File: src/rtl/drv_pwm.sv
// Dead-time-protected complementary PWM driver: 2048-clock period, duty latched
// from drv_mag[11:1] once per period, Moore FSM with guaranteed off-gap at every switch.
module drv_pwm #(
  parameter int DEADTIME = 32
) (
  input  logic        clk,
  input  logic        rst,
  input  logic [11:0] drv_mag,
  input  logic        en,
  output logic [10:0] duty_lat,
  output logic        PWM_synch,
  output logic        high_side,
  output logic        low_side
);

  typedef enum logic [1:0] {IDLE, DEAD, HI, LO} state_t;

  localparam logic [7:0] DEAD_LOAD = 8'(DEADTIME - 1);

  state_t      state_reg;
  logic [10:0] cnt_reg;
  logic [7:0]  dcnt_reg;
  logic        pwm_raw;
  logic        unused_mag_lsb;

  // Only the upper 11 bits of the PID magnitude carry duty resolution.
  assign unused_mag_lsb = drv_mag[0];

  assign PWM_synch = (cnt_reg == 11'h7FF);
  assign pwm_raw   = (cnt_reg < duty_lat);

  always_ff @(posedge clk) begin
    if (rst) begin
      cnt_reg  <= '0;
      duty_lat <= '0;
    end else begin
      cnt_reg <= cnt_reg + 11'd1;
      if (PWM_synch)
        duty_lat <= drv_mag[11:1];
    end
  end

  // Outputs are registered alongside the state so they always equal (state==HI/LO).
  always_ff @(posedge clk) begin
    if (rst) begin
      state_reg <= IDLE;
      dcnt_reg  <= '0;
      high_side <= 1'b0;
      low_side  <= 1'b0;
    end else if (!en) begin
      state_reg <= IDLE;
      high_side <= 1'b0;
      low_side  <= 1'b0;
    end else begin
      case (state_reg)
        IDLE: begin
          state_reg <= DEAD;
          dcnt_reg  <= DEAD_LOAD;
        end
        DEAD: begin
          if (dcnt_reg != 8'd0) begin
            dcnt_reg <= dcnt_reg - 8'd1;
          end else if (pwm_raw) begin
            state_reg <= HI;
            high_side <= 1'b1;
          end else begin
            state_reg <= LO;
            low_side  <= 1'b1;
          end
        end
        HI: begin
          if (!pwm_raw) begin
            state_reg <= DEAD;
            dcnt_reg  <= DEAD_LOAD;
            high_side <= 1'b0;
          end
        end
        LO: begin
          if (pwm_raw) begin
            state_reg <= DEAD;
            dcnt_reg  <= DEAD_LOAD;
            low_side  <= 1'b0;
          end
        end
        default: begin
          state_reg <= IDLE;
          high_side <= 1'b0;
          low_side  <= 1'b0;
        end
      endcase
    end
  end

endmodule
File: config.mk
export PLATFORM = asap7
export DESIGN_NAME = drv_pwm
export DESIGN_NICKNAME = d
export VERILOG_FILES = /design/src/rtl/drv_pwm.sv
export SDC_FILE = /design/constraint.sdc
export NUM_CORES = 1
export LEC_CHECK = 0
export BUFFER_PORTS_ARGS = -buffer_cell BUFx3_ASAP7_75t_R
export CAP_MARGIN = 25
export CORE_MARGIN = 1
export CORE_UTILIZATION = 51
export CORNER = BC
export DETAILED_ROUTE_END_ITERATION = 16
export HOLD_SLACK_MARGIN = 8.0
export PLACE_DENSITY_LB_ADDON = 0.15
export SLEW_MARGIN = 25
export SYNTH_ARGS = -nofsm -noshare
export SYNTH_HDL_FRONTEND = slang
export SYNTH_SLANG_ARGS = --single-unit
File: constraint.sdc
# times in ps, capacitances in fF
create_clock -name clk -period 260 [get_ports clk]
set_input_delay 13 -clock clk [delete_from_list [all_inputs] [get_ports clk]]
set_output_delay 13 -clock clk [all_outputs]
set_load 1 [all_outputs]
# Word level (Yosys, flattened, before mapping)
# Index checks and enable logic that the tools add are counted.
[classes] n_addsub=2 n_lt_le_gt_ge=1 n_eq_ne=10 mux=17 bitwise=1 reduce_logical=9
[ops] op="$pmux W8 S4" count=1
[ops] op="$mux W8" count=3
[ops] op="$ne A2 B2 Y1 const B" count=6
[ops] op="$reduce_and A4 Y1" count=3
[ops] op="$add A11 B1 Y11 const B" count=1
[ops] op="$eq A11 B11 Y1 const B" count=1
[ops] op="$lt A11 B11 Y1" count=1
[ops] op="$pmux W2 S4" count=1
[ops] op="$reduce_bool A8 Y1" count=1
[ops] op="$sub A8 B1 Y8 const B" count=1
[ops] op="$mux W1" count=7
[ops] op="$mux W2" count=3
[ops] op="$eq A2 B2 Y1 const B" count=2
[ops] op="$pmux W1 S2" count=2
[ops] op="$reduce_bool A2 Y1" count=2
[ops] op="$reduce_and A3 Y1" count=1
[ops] op="$eq A2 B1 Y1 const B" count=1
[ops] op="$logic_not A2 Y1" count=1
[ops] op="$reduce_or A2 Y1" count=1
[ops] op="$not A1 Y1" count=1
[totals] ff_bits=34 input_bits=15 output_inout_bits=14

# Longest topological paths before layout
[depth] ltp_word=4 ltp_mapped=10

# Least setup slack after synthesis
# No wires, ideal clock.
[synth_path] kind="flip-flop to flip-flop" startpoint="reg cnt_reg[0]" endpoint="reg duty_lat[10]" arrival_ps=246.2 required_ps=244.8 path_slack_ps=-1.4 stages_incl_launch_ff=10 path_buffers=1 path_cell_list="DFFHQNx1 > OR3x2 > OR3x2 > OR3x2 > OR2x6 > OR3x2 > OR2x2 > INVx3 > BUFx12f > OA211x2"
[synth_between] elab_chain_len=1
[synth_lines] element="from (decl)" line="21" text="logic [10:0] cnt_reg;"
[synth_lines] element="from (signal assigned)" line="37" text="cnt_reg <= cnt_reg + 11'd1;"
[synth_lines] element="$eq A11 B11 Y1" line="29" text="assign PWM_synch = (cnt_reg == 11'h7FF);"
[synth_lines] element="named net PWM_synch" line="11" text="output logic PWM_synch,"
[synth_lines] element="to (signal assigned)" line="39" text="duty_lat <= drv_mag[11:1];"
[synth_lines] element="to (decl)" line="10" text="output logic [10:0] duty_lat,"
# The timed path passes the listed nets, and every way through them passes these cells.
# A chain may end at the register's enable or synchronous reset.

# Worst setup path after layout
[layout_path] startpoint="reg cnt_reg[1]" endpoint="out PWM_synch"
[layout_between] elab_chain_len=1
[layout_lines] element="$eq A11 B11 Y1" line="29"
[layout_lines] element="to (decl)" line="11"
# No other way between the ends.

==> key figures <==
Clock network
  – Worst-skew pair later-pin latency: 38 ps
  – TritonCTS buffer count: 5
  – Longest Clk Path Bufs: 2
  – Clk sinks: 34
  – Clk slew on worst S/H paths: 22 ps
  – CTS HTree Levels: 2
  – CTS tree: built
  – CTS root buffer: BUFx2

Setup path
  – RR Endpoint: duty_lat[5]$_SDFFE_PP0P_
  – Critical Path RT: 247 ps
  – CP endpoint kind: output pin
  – Worst Path Max Fanout: 3
  – Register-to-Register Path Depth: 9
  – WS Path Type: reg2out
  – Crit path arrival time: 244 ps
  – Critical path origin: cnt_reg[1]$_SDFF_PP0_
  – Worst r2r src: cnt_reg[1]$_SDFF_PP0_
  – Crit path cell chain: OR3x2, OR3x2, OR3x2, OR2x6, OR3x2, OR2x2, INVx4, BUFx6f
  – Worst R2R Setup Slack: 8 ps
  – CP Launch Type: register
  – Critical Path End: PWM_synch
  – CP max stage delay: 40 ps
  – Slowest cell on the critical path: DFFHQNx1
  – Most frequent CP cell: OR3x2

Floorplan
  – Die Width: 9.09 µm
  – Die height: 9.09 µm
  – Starting Density: 54.0%
  – Die ar.: 82.5 µm²
  – Number of I/O pins: 29
  – Row cnt: 25
  – Core Area: 47.4 µm²

Yosys
  – Post-synthesis compound-gate area fraction: 23.2%
  – Combinational family with the most area after synthesis: simple AND/OR/NAND/NOR gates
  – Asr flop ratio synth: 0%
  – Synth Flop Type: DFFHQNx1
  – Area share of fa/ha/maj cells after synthesis: 0.513%
  – Post-synthesis xor/xnor area fraction: 3.76%
  – Post-synthesis simple-gate area fraction: 26.1%
  – Synth cell types: 32
  – Syn Std Cell Area: 25.6 µm²
  – Gate Count Post-Synth: 197
  – Post-synth top area cell: DFFHQNx1
  – Top post-synthesis cells by area: DFFHQNx1 39%, OA211x2 8.2%, OR3x1 5.8%, AND3x1 4.4%, AND2x2 4.1%
  – Syn Area/Cell: 0.130 µm²
  – Share of the synthesized area in the top cell type: 38.7%
  – Syn nets: 212
  – YS warnings: 1
  – Sequential element share of the synthesized area: 38.7%
  – Number of synthesized register bits: 34

Pwr
  – PD cells: 12400 nW/µm²
  – Seq pwr share: 53.6%
  – Logic pwr share: 12.5%
  – Internal power: 293 µW
  – P_leak: 0.0225 µW
  – Sw Share: 24.1%
  – Net Sw Power: 93.0 µW
  – Final Power: 386 µW
  – Worst ir drop on vdd: 2.54 mV
  – Clk pwr share: 33.9%

Placement
  – Dpl hpwl: 325 µm
  – Cells after DPL: 276
  – Routability Congestion: 0.507
  – IO Port Bufs: 27

Timing
  – Final setup vio count: 0
  – Tmin final: 257 ps
  – Transition time of the tightest slew-check pin: 107 ps
  – Final worst path period share: 98.7%
  – Clk_skew: 3.43 ps
  – Maximum clock rate: 3900 MHz
  – Worst slew margin: 66.5%
  – RSZ-0062 raised after global routing: true
  – Final Hold Viols: 0
  – Max-slew violations: 0

Routing
  – Final WL: 447 µm
  – WL M3: 215 µm
  – Initial drt markers: 19
  – DR DRC count: 0
  – M4 Wirelength: 42 µm
  – Via/cell ratio: 6.49
  – Wirelength per Cell: 1.52 µm
  – Wl on M2: 171 µm
  – Post-route antenna net violation count: 0
  – Pre-antenna DRT Iters: 3
  – Via count: 1907

Global route
  – Largest net degree at the start of global routing: 25
  – First-pass GRT wire length: 731 µm
  – Global-route usage over all layers: 7.05%
  – Vias in the first global route: 1766
  – Global route overflow: 0

Layout
  – Commonest non-fill, non-tap cell in the layout: BUFx3
  – Most frequent cells in the layout: 41 x BUFx3, 34 x DFFHQNx1, 24 x INVx1
  – ANT cells: 0
  – Nets: 258
  – Layout area overhead: 21.5%
  – Layout Cells excl Fill: 294
  – Share of cells above drive strength 1: 47.1%
  – FILL cells: 256

Status
  – Outcome: completed

Hold path
  – Min-delay worst type: in2reg

Job
  – Max-Cap Viols: 0
## metrics by stage
step | setup WS, ps | hold slack [ps] | area (µm²) | TNS, ps | utilization (%)
5_1_grt | -4.05 | 8.44 | 31.1 | -4.05 | 65.7
4_1_cts | 0.919 | 9.39 | 30.7 | 0 | 64.8
2_1_floorplan | 1.38 | 29.6 | 25.6 | 0 | -
6_report | 3.38 | 10.4 | 31.1 | 0 | 65.7
3_3_place_gp | 9.52 | 29.2 | 29.5 | 0 | 62.2
3_5_place_dp | 8.39 | 28.9 | 29.5 | 0 | 62.2
## layer usage
metal,track usage (%),part of all wire (%)
M2,15.0,38
M3,13.6,48
M5,2.60,3.6
M4,3.15,9.4
M7,0,0
M6,0,0
## cells by family (layout without fill, tap and decap cells)
group                    after synthesis  in the layout
AO/OA/AOI/OAI                         49             49
buffers and inverters                 33             80
flip-flops                            34             34
adder cells (fa/ha/maj)                1              1
AND/OR/NAND/NOR                       74             74
XOR/XNOR                               6              6
## cell usage after synthesis, types with 2 or more instances
cell      count
AND3x1       13
OR3x2         4
AOI211x1      2
OA211x2      18
AOI22x1       2
OAI21x1       4
AO21x1        6
AND2x2       12
AO22x1        2
OA21x2        8
INVx1        24
NAND2x1      10
OA22x2        3
OR3x1        17
NOR2x1        8
BUFx2         6
DFFHQNx1     34
XNOR2x2       3
OR2x2         5
XOR2x2        3
OR4x1         2
## critical path: cells and delay by family (launching register included)
kind	cells	cell delay (ps)
buf+inv	2	17
flops	1	40
simple gates	6	147
## worst min path at each step
stage / startpoint / cells after the start / to / slack [ps]
detailed placement: rst / 2 / dcnt_reg[7]$_SDFFE_PP0P_ / 29
floorplan: en / 2 / low_side$_SDFFE_PP0P_ / 30
finish: drv_mag[2] / 3 / duty_lat[1]$_SDFFE_PP0P_ / 10
global route: drv_mag[2] / 3 / duty_lat[1]$_SDFFE_PP0P_ / 8
CTS: drv_mag[1] / 3 / duty_lat[0]$_SDFFE_PP0P_ / 9
global placement: rst / 2 / dcnt_reg[6]$_SDFFE_PP0P_ / 29
## final cells by class
type,instances,area (µm²),share of cell area [%]
multi-input cells,130,13.7,44.1
flip-flops and latches,34,9.91,31.9
repair buffers,47,4.10,13.2
well taps,50,1.46,4.69
inverters,25,1.14,3.66
clock buffers,8,0.787,2.53
## power by group through the flow
stage,sequential (µW),clock [µW],combinational [µW]
2_1_floorplan,216,0,33.3
3_3_place_gp,215,0,45.2
3_5_place_dp,215,0,46.1
4_1_cts,207,133,47.4
5_1_grt,207,138,50.2
6_report,207,131,48.3
## timing repair
item | 4_1_cts | 5_1_grt
resized for setup | 1 | 1
pin swaps | 1 | 4
endpoints found under the hold margin | 9 | 1
setup buffers | 2 | 3
setup endpoints to repair | 1 | 1
hold buffers | 4 | 1
Note: power is estimated with default switching activity, not from simulation.
